**config.mk**
```make
export PLATFORM = ihp-sg13g2
export DESIGN_NAME = ras_stack
export DESIGN_NICKNAME = d
export VERILOG_FILES = /design/src/rtl/ras_stack.sv
export SDC_FILE = /design/constraint.sdc
export NUM_CORES = 1
export LEC_CHECK = 0
export BUFFER_PORTS_ARGS = -buffer_cell sg13g2_buf_2
export CAP_MARGIN = 20
export CORE_UTILIZATION = 55
export CTS_BUF_LIST = sg13g2_buf_4
export DETAILED_ROUTE_END_ITERATION = 12
export GPL_TIMING_DRIVEN = 0
export PLACE_DENSITY = 0.76
export SLEW_MARGIN = 15
export SYNTH_ARGS = -nofsm -noshare
export SYNTH_HDL_FRONTEND = slang
export SYNTH_SLANG_ARGS = --single-unit
```
**constraint.sdc**
```tcl
create_clock -name CLK -period 1.7 [get_ports CLK]
set_clock_uncertainty 0.15 [all_clocks]
set_input_delay 0.085 -clock CLK [delete_from_list [all_inputs] [get_ports CLK]]
set_output_delay 0.085 -clock CLK [all_outputs]
set_load 0.02 [all_outputs]
```
**src/rtl/ras_stack.sv**
```systemverilog
// Return address stack for the fetch-stage predictor: push on predicted call, pop on
// predicted return, pointer/count restore from a mispredict checkpoint.
module ras_stack #(
  parameter int unsigned RAS_ENTRIES      = 8,
  parameter int unsigned RAS_TARGET_WIDTH = 31,
  parameter int unsigned LOG_RAS_ENTRIES  = $clog2(RAS_ENTRIES)
) (
  input  logic                        CLK,
  input  logic                        nRST,
  input  logic                        push_valid,
  input  logic [RAS_TARGET_WIDTH-1:0] push_target,
  input  logic                        pop_valid,
  output logic [RAS_TARGET_WIDTH-1:0] ras_target_out,
  output logic                        ras_empty_out,
  output logic [LOG_RAS_ENTRIES-1:0]  ras_index_out,
  output logic [LOG_RAS_ENTRIES:0]    ras_count_out,
  input  logic                        restore_valid,
  input  logic [LOG_RAS_ENTRIES-1:0]  restore_index,
  input  logic [LOG_RAS_ENTRIES:0]    restore_count
);

  localparam int unsigned PW = LOG_RAS_ENTRIES;
  localparam int unsigned CW = LOG_RAS_ENTRIES + 1;
  localparam logic [CW-1:0] CountFull = CW'(RAS_ENTRIES);

  logic [RAS_TARGET_WIDTH-1:0] stack_q [RAS_ENTRIES];
  logic [PW-1:0]               ptr_q, ptr_d;
  logic [CW-1:0]               count_q, count_d;
  logic                        wr_en;
  logic [PW-1:0]               wr_addr;

  always_comb begin
    ptr_d   = ptr_q;
    count_d = count_q;
    wr_en   = 1'b0;
    wr_addr = ptr_q;
    if (restore_valid) begin
      // Stack contents stay as-is; entries clobbered after the checkpoint are lost.
      ptr_d   = restore_index;
      count_d = restore_count;
    end else if (push_valid && pop_valid) begin
      wr_en = 1'b1;
      if (count_q == '0) begin
        count_d = CW'(1);
      end
    end else if (push_valid) begin
      ptr_d   = ptr_q + PW'(1);
      wr_en   = 1'b1;
      wr_addr = ptr_q + PW'(1);
      if (count_q != CountFull) begin
        count_d = count_q + CW'(1);
      end
    end else if (pop_valid) begin
      // Pointer moves even when empty; count alone tracks validity.
      ptr_d = ptr_q - PW'(1);
      if (count_q != '0) begin
        count_d = count_q - CW'(1);
      end
    end
  end

  always_ff @(posedge CLK or negedge nRST) begin
    if (!nRST) begin
      ptr_q   <= '0;
      count_q <= '0;
    end else begin
      ptr_q   <= ptr_d;
      count_q <= count_d;
    end
  end

  always_ff @(posedge CLK or negedge nRST) begin
    if (!nRST) begin
      for (int i = 0; i < RAS_ENTRIES; i++) begin
        stack_q[i] <= '0;
      end
    end else if (wr_en) begin
      stack_q[wr_addr] <= push_target;
    end
  end

  assign ras_target_out = stack_q[ptr_q];
  assign ras_empty_out  = (count_q == '0);
  assign ras_index_out  = ptr_q;
  assign ras_count_out  = count_q;

  restore_count_legal: assert property (@(posedge CLK) disable iff (!nRST)
    restore_valid |-> (restore_count <= CountFull));

endmodule
```
# Word-level counts from Yosys, hierarchy flattened
# Index checks and enable logic that the tools add are counted.
# W data, S select, Z words.
# word_totals
regBits,255
wordCells,55
# op_classes
n_addsub,4
magnitude_cmp,3
n_eq_ne,4
mux,23
bitwise_logic,2
n_reduce_logical,9
# op_table
op,n
$bwmux W248,1
$bmux W31 S3,1
$demux W31 S3,1
$mux W31,3
$mux W4,7
$mux W3,7
$reduce_bool A4 Y1,3
$ge A4 B4 Y1 const B,2
$not A3 Y4,2
$add A4 B1 Y4 const B,1
$logic_not A4 Y1,1
$lt A4 B1 Y1 const B,1
$ne A4 B1 Y1 const B,1
$ne A4 B4 Y1 const B,1
$reduce_and A4 Y1,1
$sub A4 B1 Y4 const B,1
$add A3 B1 Y3 const B,1
$mux W1,3
$ne A3 B3 Y1 const B,1
$reduce_bool A3 Y1,1
$sub A3 B1 Y3 const B,1
$logic_and A1 B1 Y1,2
$ne A2 B2 Y1 const B,1
$reduce_and A2 Y1,1

# Depth between registers and ports, before layout
# Gate-level depths: netlist of the first run.
# logic_depth
ltp_word,10
depth_mapped,8

# Worst setup path before layout of the first run
# OpenSTA, ideal clock, no wires.
# synth_timing
kind,reg2out
startpoint,"register ptr_q[0], in the netlist ras_index_out[0]"
endpoint,output port ras_target_out[16]
arrival_time_ns,1.183
required_time_ns,1.465
path_slack_ns,0.282
stages_incl_launch_ff,6
path_cell_list,dfrbpq_1 -> buf_16 -> buf_2 -> buf_2 -> mux4_1 -> mux2_1
# synth_between
elab_chain_cells,4
# synth_lines
item,line,source
from (decl),27,"logic [PW-1:0] ptr_q, ptr_d;"
from (signal assigned),67,ptr_q <= ptr_d;
$not A3 Y4 (not written as such),82,assign ras_target_out = stack_q[ptr_q];
$bmux W31 S3,82,
$mux W31 (not written as such) (2 in a row),82,
to (decl),13,"output logic [RAS_TARGET_WIDTH-1:0] ras_target_out,"
# No other way between the ends. The select of a mux whose other input is x is not followed.

# Worst setup path after layout of the first run
# layout_timing
startpoint,"register ptr_q[0], in the netlist ras_index_out[0]"
endpoint,output port ras_target_out[26]
# The elaborated chain is that of the path after synthesis.

==> impl_metrics.py, run 1 <==
metrics = {
    "timing": {
        "drv_fanout": 0,
        "fin_crit_sh_pct": 102,
        "finalHoldViolCount": 0,
        "max_slew_margin_pct": 88.2,
        "rsz0062_at_grt": "yes",
        "finalSetupTns_ns": -0.197,
        "fmax_mhz": 577,
        "tightest_slew_ns": 0.295,
        "finalCriticalPeriod_ns": 1.73,
        "layout_setup_ws_ns": -0.0330,
        "slew_violations": 0,
        "setup_viol": 15,
    },
    "grt": {
        "grt_first_pass_wirelength_um": 65700,
        "grt_use_total_pct": 10.5,
        "antenna_found_initial": 0,
        "grt_max_degree": 9,
        "overflow": 0,
        "grt_pass1_vias": 8185,
    },
    "synth": {
        "synth_warnings": 1,
        "syn_nets": 795,
        "synthCells": 752,
        "syn_area_um2": 21900,
        "synth-seq-cells": 255,
        "synth.area.top_cells": "dfrbpq_1 57%, mux2_1 23%, mux4_1 11%",
        "ys_seq_area_share_pct": 56.9,
        "synth_top_area_cell": "dfrbpq_1",
        "avgSynthCellArea_um2": 29.2,
        "synth_top_area_share_pct": 56.9,
        "synth.distinct_cells": 33,
    },
    "cts": {
        "clock_latency_ns": 0.40,
        "path_clk_slew_ns": 0.05,
        "cts_buffer_depth": 3,
        "root_buffer": "buf_4",
        "cts_tree": "done",
        "clkSinkCount": 255,
        "cts-buffers-inserted": 54,
        "h-tree-depth": 3,
    },
    "critical_path": {
        "r2r_start": "ras_index_out[0]",
        "arrival_ns": 1.50,
        "crit_fanout": 8,
        "setup.worst_path.class": "flip-flop to output pin",
        "cp-startpoint": "ras_index_out[0]",
        "critPathLaunchType": "flip-flop",
        "critical_path.endpoint_type": "output pin",
        "required_ns": 1.46,
        "rr_endpoint": "stack_q[63]",
        "r2r_setup_slack_ns": 0.06,
        "ff2ff_path_depth": 8,
    },
    "placed_design": {
        "gp_congestion": 0.518,
        "portBuffers": 48,
        "place_hpwl_um": 31400,
    },
    "floorplan": {
        "dieArea_um2": 55100,
        "core_area_um2": 39200,
        "rows": 52,
        "die_y_um": 235,
        "start_util_pct": 56.0,
        "tapCellCount": 0,
        "io_pins": 82,
        "die_x_um": 235,
    },
    "outcome": {
        "violations": "negative setup slack",
        "run_status": "complete, but fails checks",
    },
    "run": {
        "drv_cap": 0,
    },
    "power": {
        "p_seq_share_pct": 61.5,
        "p_clk_share_pct": 13.2,
        "leakage_nw": 1070,
        "p_int_mw": 16.7,
        "p_sw_mw": 4.31,
        "powerDensity_nw_per_um2": 801,
        "peakVddDrop_mv": 8.95,
        "p_sw_share_pct": 20.5,
        "comb_power_share_pct": 25.3,
    },
    "cells_and_area": {
        "syn2layout_area_growth_pct": 19.7,
        "nFillCells": 1551,
        "num_antenna_cells": 0,
        "post_route_cells_drive_above_1_share_pct": 26.2,
        "final_util_pct": 67.0,
        "nNetsFinal": 1059,
    },
    "routing": {
        "drt-total-wl_um": 43400,
        "viasPerCell": 7.12,
        "drc": 0,
        "drtAntennaViolNets": 0,
        "drt_first_pass_iters": 4,
        "drt-initial-drc-count": 360,
        "post_drt_wl_per_cell_um": 41.7,
        "vias": 7412,
    },
    "min_path": {
        "hold_path_class": "input port to asynchronous set/reset pin",
    },
}
==> metrics by stage <==
stage	setup slack (ns)	cells	total power, mW	hold WS (ns)	instance area, µm²
final	-0.0330	1041	21.0	0.0866	26300
after global routing	-0.115	1041	21.8	0.0934	26300
after CTS	-0.0333	1034	20.7	0.0697	25800
after detailed placement	-0.490	888	17.5	0.102	23000
after global placement	-1.58	800	17.2	0.106	22400
after floorplan	0.282	752	16.0	0.0320	21900
==> sequential cells by signal, summed over array words and instances, names as in the netlist <==
| name | cells |
|---|---|
| ras_count_out | 4 |
| ras_index_out | 3 |
| stack_q | 248 |
==> routing by layer <==
layer | wire, µm | track usage (%) | vias to the layer above
Metal1 | - | - | 3589
Metal2 | 23500 | 26.1 | 3672
Metal3 | 19000 | 16.6 | 144
Metal4 | 951 | 0.111 | 7
Metal5 | 21 | 0 | -
==> what timing repair did <==
action | 4_1_cts | 5_1_grt
gates resized for setup | 116 | 50
endpoints found under the setup margin | 158 | 192
hold buffers | 49 | 0
pin swaps | 2 | 2
endpoints found under the hold margin | 255 | 0
setup buffers | 17 | 9
==> synthesized netlist by cell type <==
library cell  number
nor3_1             3
mux2_2             1
buf_2             15
and2_2             1
and3_1             2
a21o_1             1
nand4_1            2
mux4_1            62
xor2_1             1
o21ai_1            7
buf_4             41
or4_1              3
nand2_2            2
buf_8             15
nor3_2             2
nand3b_1           1
nor2_1             2
nand2_1            8
nor2b_1            3
and2_1             3
a221oi_1           2
xnor2_1            3
buf_16             2
inv_2              2
a21oi_1            5
buf_1             12
mux2_1           282
dfrbpq_1         255
nor4_2             1
nand3_1            3
a22oi_1            2
inv_1              5
nor2b_2            3
==> kinds of logic after synthesis <==
group | Yosys count | synth area share [%]
xor+xnor | 4 | 0.265
simple gates | 39 | 1.87
compound gates | 17 | 0.785
mux | 345 | 34.2
flops | 255 | 56.9
buf+inv | 92 | 5.95
==> critical path, stage by stage (launching register included) <==
cell	delay [ns]
dfrbpq_2	0.23
buf_8	0.09
buf_16	0.07
buf_16	0.08
buf_16	0.07
buf_16	0.07
mux4_1	0.22
mux2_2	0.18
buf_8	0.10
==> worst max path at each step <==
stage,end,slack [ns],cells after the start
detailed placement,ras_target_out[26],-0.49,8
finish,ras_target_out[26],-0.03,8
global route,ras_target_out[26],-0.11,8
CTS,ras_target_out[9],-0.03,8
floorplan,ras_target_out[16],0.28,5
global placement,stack_q[12],-1.58,1
==> final cells by class <==
type	instances	area (µm²)	area share [%]
Sequential cell	255	12500	47.6
Multi-Input combinational cell	405	8160	31.1
Clock buffer	57	827	3.15
Inverter	7	43.5	0.166
Timing Repair Buffer	211	3060	11.7
Buffer	82	1510	5.74
Clock inverter	24	158	0.601
==> power by group through the flow <==
stage	clock network, mW	logic, mW	registers, mW
final	2.77	5.33	12.9
after global routing	3.02	5.65	13.1
after CTS	2.76	5.04	12.9
after detailed placement	0	4.49	13.0
after global placement	0	4.27	12.9
after floorplan	0	3.37	12.6
==> layout by cell type (no fill, tap or decap), drive strengths merged, types with 4 or more instances in the layout <==
cell type      n
dfrbpq       255
nand2         10
inv           31
nor3           5
buf          301
a21oi          5
dlygate4sd3   49
mux2         283
and2           4
mux4          62
o21ai          7
nor2b          6
Power figures use the tool's default switching activity.
==> run 2: changes to the inputs <==
--- a/config.mk
+++ b/config.mk
@@ -11,7 +11,7 @@
 export CTS_BUF_LIST = sg13g2_buf_4
 export DETAILED_ROUTE_END_ITERATION = 12
 export GPL_TIMING_DRIVEN = 0
-export PLACE_DENSITY = 0.76
+export PLACE_DENSITY = 0.81
 export SLEW_MARGIN = 15
 export SYNTH_ARGS = -nofsm -noshare
 export SYNTH_HDL_FRONTEND = slang
==> run 2 against run 1 <==
- the run now ends clean
- cell count about the same
- global-route usage fell by 0.42 points
- fmax rose by 2.4%
- sequential share of layout area is 0.12 points higher
- highest routed layer is now Metal4
- sequential cell count did not move
- count of clock-buffer cells in the layout unchanged
- design area shrank 0.25%
- setup slack gained 0.041 ns
==> impl_metrics.py, run 2 (synthesis results as in run 1) <==
metrics = {
    "cells_and_area": {
        "final_cell_mix": "272 x mux2_1, 253 x dfrbpq_1, 103 x buf_4",
        "num_antenna_cells": 0,
        "nNetsFinal": 1055,
        "largest_reg_flops": 248,
        "final_util_pct": 66.9,
        "post_route_cells_drive_above_1_share_pct": 24.7,
        "regMostFlops": "stack_q",
        "syn2layout_area_growth_pct": 19.4,
        "final_common_cell": "mux2_1",
    },
    "routing": {
        "drt-total-wl_um": 42000,
        "vias": 7175,
        "wl_metal4_um": 556,
        "viasPerCell": 6.89,
        "drtAntennaViolNets": 0,
        "post_drt_wl_per_cell_um": 40.3,
        "wl_metal3_um": 18600,
        "drt-initial-drc-count": 306,
        "drt_first_pass_iters": 4,
        "drc": 0,
        "detail_route.wirelength.metal2_um": 22900,
    },
    "grt": {
        "overflow": 0,
        "grt_first_pass_wirelength_um": 62800,
        "grt_max_degree": 9,
        "antenna_found_initial": 0,
        "grt_use_total_pct": 10.0,
        "grt_pass1_vias": 8075,
    },
    "cts": {
        "path_clk_slew_ns": 0.05,
        "root_buffer": "buf_4",
        "clkSinkCount": 255,
        "cts_tree": "done",
        "clock_latency_ns": 0.40,
        "cts_buffer_depth": 3,
        "cts-buffers-inserted": 52,
        "h-tree-depth": 3,
    },
    "placed_design": {
        "place_hpwl_um": 29500,
        "gp_congestion": 0.526,
        "portBuffers": 48,
    },
    "timing": {
        "drv_fanout": 0,
        "slew_violations": 0,
        "finalCriticalPeriod_ns": 1.69,
        "hold_ws_ns": 0.0189,
        "max_slew_margin_pct": 86.9,
        "setup_viol": 0,
        "fmax_mhz": 591,
        "tightest_slew_ns": 0.329,
        "fin_crit_sh_pct": 99.5,
        "finalHoldViolCount": 0,
        "rsz0062_at_grt": "yes",
    },
    "critical_path": {
        "worst_path_most_repeated_cell": "buf_16",
        "cp_cell_sequence": "buf_8 > buf_16 > buf_16 > buf_16 > buf_1 > mux4_1 > mux2_2 > buf_8",
        "crit_family": "buffers and inverters",
        "r2r_start": "ras_index_out[0]",
        "arrival_ns": 1.46,
        "slowest_stage": "mux4_1",
        "critical_path.endpoint_type": "output pin",
        "required_ns": 1.46,
        "ff2ff_path_depth": 7,
        "crit_fanout": 7,
        "rr_endpoint": "stack_q[4]",
        "critical_path.max_stage_delay_ns": 0.22,
        "cp_num_buf_inv": 6,
        "r2r_setup_slack_ns": 0.07,
        "critPathLaunchType": "flip-flop",
        "setup.worst_path.class": "flip-flop to output pin",
    },
    "power": {
        "finalPower_mw": 21.0,
        "leakage_nw": 1070,
        "powerDensity_nw_per_um2": 802,
        "peakVddDrop_mv": 11.9,
    },
    "run": {
        "drv_cap": 0,
    },
    "floorplan": {
        "rows": 52,
        "tapCellCount": 0,
        "die_x_um": 235,
        "io_pins": 82,
        "core_area_um2": 39200,
        "die_y_um": 235,
        "start_util_pct": 56.0,
        "dieArea_um2": 55100,
    },
    "min_path": {
        "min_to": "ras_count_out[1]",
        "hp-start": "push_valid",
        "hold_path_class": "input port to flip-flop",
        "hold_depth": 5,
    },
    "outcome": {
        "run_status": "finished clean",
    },
}
run 2: cell types whose count changed in the layout (fill, tap and decap cells not counted):
cell	delta
dlygate4sd3_1	-1
mux2_1	-4
buf_4	-10
a21oi_1	+1
buf_2	-5
inv_2	-6
buf_1	+12
buf_8	+2
a21oi_2	-1
inv_1	+9
mux2_2	+4
run 2: worst max-delay path by stage:
stage / slack (ns) / to / start / depth (start not counted)
floorplan: 0.28 / ras_target_out[16] / ras_index_out[0] / 5
global placement: -1.81 / stack_q[10] / nRST / 1
detailed placement: -0.50 / ras_target_out[30] / ras_index_out[0] / 8
CTS: -0.03 / ras_target_out[25] / ras_index_out[1] / 8
global route: -0.11 / ras_target_out[25] / ras_index_out[1] / 8
finish: 0.008 / ras_target_out[9] / ras_index_out[1] / 8
run 2: final cells by class:
class,count,area (µm²)
plain buffers,84,1540
clock buffers,57,827
clock inverters,27,160
fillers,1574,13000
inverters,7,47.2
multi-input cells,405,8160
flip-flops and latches,255,12500
repair buffers,207,2960
run 2: timing repair:
| action | CTS | global route |
|---|---|---|
| pin swaps | 1 | 2 |
| hold endpoints to repair | 256 | 0 |
| gates resized for setup | 116 | 38 |
| setup buffers | 10 | 14 |
| hold buffers | 48 | 0 |
| setup endpoints to repair | 133 | 145 |
run 2: routing by layer:
metal / GRT usage (%) / part of all wire, %
Metal4: 0 / 1.3
Metal2: 24.4 / 54
Metal5: 0 / 0
Metal3: 16.5 / 44
run 2: stage by stage:
step / instance area (µm²) / instances / TNS, ns / setup slack, ns
after floorplan: 21900 / 752 / 0 / 0.282
after global placement: 22400 / 800 / -440.09 / -1.81
after detailed placement: 23000 / 887 / -24.48 / -0.502
after CTS: 25700 / 1028 / -0.173 / -0.0340
after global routing: 26200 / 1042 / -1.86 / -0.109
final: 26200 / 1042 / 0 / 0.00808
run 2: power breakdown:
part / total (mW) / switching (mW) / internal (mW)
clock network: 2.77 / 1.48 / 1.29
registers: 12.9 / 0.988 / 11.9
logic: 5.31 / 1.78 / 3.53
run 2: worst reg2reg max path, stage by stage (launching register included):
cell	delay [ns]
dfrbpq_2	0.22
xnor2_1	0.13
and2_2	0.13
nand3_1	0.05
buf_1	0.15
buf_4	0.16
buf_1	0.29
mux2_1	0.23
==> run 3: changes to the inputs <==
==> constraint.sdc (replaced) <==
create_clock -name CLK -period 1.67 [get_ports CLK]
set_clock_uncertainty 0.15 [all_clocks]
set_input_delay 0.0835 -clock CLK [delete_from_list [all_inputs] [get_ports CLK]]
set_output_delay 0.0835 -clock CLK [all_outputs]
set_load 0.02 [all_outputs]
==> run 3 against run 2 <==
- the run now ends with negative setup slack unresolved
- critical endpoint is now ras_target_out[25]
- hold slack gained 0.0047 ns
- global-route usage grew 0.13 points
- via count grew 1.8%
- combinational power grew 3.8%
- clock power grew 2%
- highest routed layer is now Metal5
- sequential power is essentially flat
- sequential cell count is the same
- sequential share of layout area shrank 0.44 points
- register-to-register slack lost 0.02 ns
- largest power group unchanged
- wire length grew 3.1%
- non-clock buffer count grew 1
==> impl_metrics.py, run 3 (synthesis results as in run 1) <==
metrics = {
    "critical_path": {
        "r2r_setup_slack_ns": 0.05,
        "required_ns": 1.44,
        "critical_path.endpoint_type": "output pin",
        "setup.worst_path.class": "flip-flop to output pin",
        "critical_path.max_stage_delay_ns": 0.24,
        "arrival_ns": 1.44,
        "worst_path_most_repeated_cell": "buf_16",
        "critPathLaunchType": "flip-flop",
        "slowest_stage": "dfrbpq_2",
        "ff2ff_path_depth": 7,
        "r2r_start": "ras_index_out[0]",
        "rr_endpoint": "stack_q[26]",
        "cp_cell_sequence": "buf_16 > buf_16 > buf_16 > buf_16 > mux4_1 > mux2_2 > buf_8",
        "crit_fanout": 8,
    },
    "cells_and_area": {
        "largest_reg_flops": 248,
        "num_antenna_cells": 0,
        "final_util_pct": 67.5,
        "nNetsFinal": 1056,
        "syn2layout_area_growth_pct": 20.5,
        "fin_area_um2": 26400,
        "fin_cells": 1043,
        "post_route_cells_drive_above_1_share_pct": 25.8,
        "final_cell_mix": "272 x mux2_1, 253 x dfrbpq_1, 102 x buf_4",
        "final_common_cell": "mux2_1",
        "regMostFlops": "stack_q",
    },
    "power": {
        "powerDensity_nw_per_um2": 814,
        "p_sw_share_pct": 20.4,
        "p_seq_share_pct": 61.3,
        "comb_power_share_pct": 25.6,
        "leakage_nw": 1060,
        "finalPower_mw": 21.5,
        "p_int_mw": 17.1,
        "p_clk_share_pct": 13.1,
        "p_sw_mw": 4.39,
        "peakVddDrop_mv": 12.2,
    },
    "outcome": {
        "violations": "negative setup slack",
        "run_status": "complete, but fails checks",
    },
    "timing": {
        "layout_setup_ws_ns": -0.00182,
        "finalCriticalPeriod_ns": 1.67,
        "fmax_mhz": 598,
        "max_slew_margin_pct": 87.1,
        "finalHoldViolCount": 0,
        "setup_viol": 1,
        "tightest_slew_ns": 0.324,
        "drv_fanout": 0,
        "fin_crit_sh_pct": 100,
        "rsz0062_at_grt": "yes",
        "slew_violations": 0,
    },
    "grt": {
        "grt_first_pass_wirelength_um": 63400,
        "grt_use_total_pct": 10.2,
        "grt_max_degree": 9,
        "antenna_found_initial": 0,
        "overflow": 0,
        "grt_pass1_vias": 8070,
    },
    "placed_design": {
        "place_hpwl_um": 29500,
        "gp_congestion": 0.526,
        "portBuffers": 48,
        "pre_cts_ws_ns": -0.531,
        "place_area_um2": 23000,
        "place_inst": 887,
    },
    "floorplan": {
        "start_util_pct": 56.0,
        "core_area_um2": 39200,
        "io_pins": 82,
        "die_x_um": 235,
        "tapCellCount": 0,
        "rows": 52,
        "dieArea_um2": 55100,
        "die_y_um": 235,
    },
    "cts": {
        "clock_latency_ns": 0.39,
        "path_clk_slew_ns": 0.05,
        "root_buffer": "buf_4",
        "cts-buffers-inserted": 52,
        "cts_tree": "done",
        "clkSinkCount": 255,
        "h-tree-depth": 3,
        "cts_buffer_depth": 3,
    },
    "routing": {
        "drc": 0,
        "drt-total-wl_um": 43300,
        "drt_first_pass_iters": 4,
        "drt-initial-drc-count": 336,
        "post_drt_wl_per_cell_um": 41.5,
        "vias": 7301,
        "viasPerCell": 7.00,
        "drtAntennaViolNets": 0,
    },
    "run": {
        "drv_cap": 0,
    },
    "min_path": {
        "hp-start": "push_valid",
        "hold_path_class": "input port to flip-flop",
        "hold_depth": 5,
        "min_to": "ras_count_out[1]",
    },
}
[run 3: cell types whose count changed in the layout (fill, tap and decap cells not counted)]
cell,change
inv_2,+1
inv_4,-1
buf_8,+3
buf_2,+5
buf_16,+5
buf_1,-11
buf_4,-1
[run 3: cell type report]
type	instances	area, µm²
multi-input cells	405	8160
clock inverters	27	160
repair buffers	209	3170
inverters	7	43.5
clock buffers	57	827
flip-flops and latches	255	12500
plain buffers	83	1580
fillers	1546	12700
[run 3: through the flow]
step           hold WS (ns)  TNS (ns)
3_5_place_dp          0.103    -28.57
4_1_cts             0.00224    -0.325
5_1_grt              0.0130     -2.34
2_1_floorplan        0.0305         0
6_report             0.0235  -0.00182
3_3_place_gp         0.0984   -447.36
[run 3: worst max-delay path: cells and delay by family (launching register included)]
family / cells / cell delay, ns
buf+inv: 5 / 0.42
flops: 1 / 0.24
mux: 2 / 0.37
[run 3: power by group through the flow]
stage / registers, mW / logic (mW) / clock network [mW]
detailed placement: 13.2 / 4.52 / 0
CTS: 13.1 / 5.13 / 2.78
global route: 13.4 / 5.83 / 3.06
global placement: 13.2 / 4.32 / 0
finish: 13.2 / 5.51 / 2.83
floorplan: 12.9 / 3.43 / 0
[run 3: worst max path at each step]
| stage | startpoint | end | depth (start not counted) |
|---|---|---|---|
| 3_3_place_gp | nRST | stack_q[10] | 1 |
| 6_report | ras_index_out[1] | ras_target_out[25] | 7 |
| 3_5_place_dp | ras_index_out[0] | ras_target_out[30] | 8 |
| 4_1_cts | ras_index_out[1] | ras_target_out[25] | 8 |
| 5_1_grt | ras_index_out[1] | ras_target_out[25] | 7 |
| 2_1_floorplan | ras_index_out[0] | ras_target_out[16] | 5 |
[run 3: repair_timing]
| item | in CTS | in global routing |
|---|---|---|
| endpoints found under the setup margin | 142 | 171 |
| setup buffers | 14 | 12 |
| hold endpoints to repair | 256 | 0 |
| hold buffers | 48 | 0 |
| resized for setup | 130 | 45 |
| pin swaps | 1 | 2 |
[run 3: routing by layer]
| layer | track usage (%) | wire length, µm | vias to the layer above |
|---|---|---|---|
| Metal5 | 0 | 118 | - |
| Metal4 | 0.0554 | 1270 | 6 |
| Metal3 | 16.5 | 18800 | 142 |
| Metal2 | 25.0 | 23000 | 3567 |
| Metal1 | - | - | 3586 |
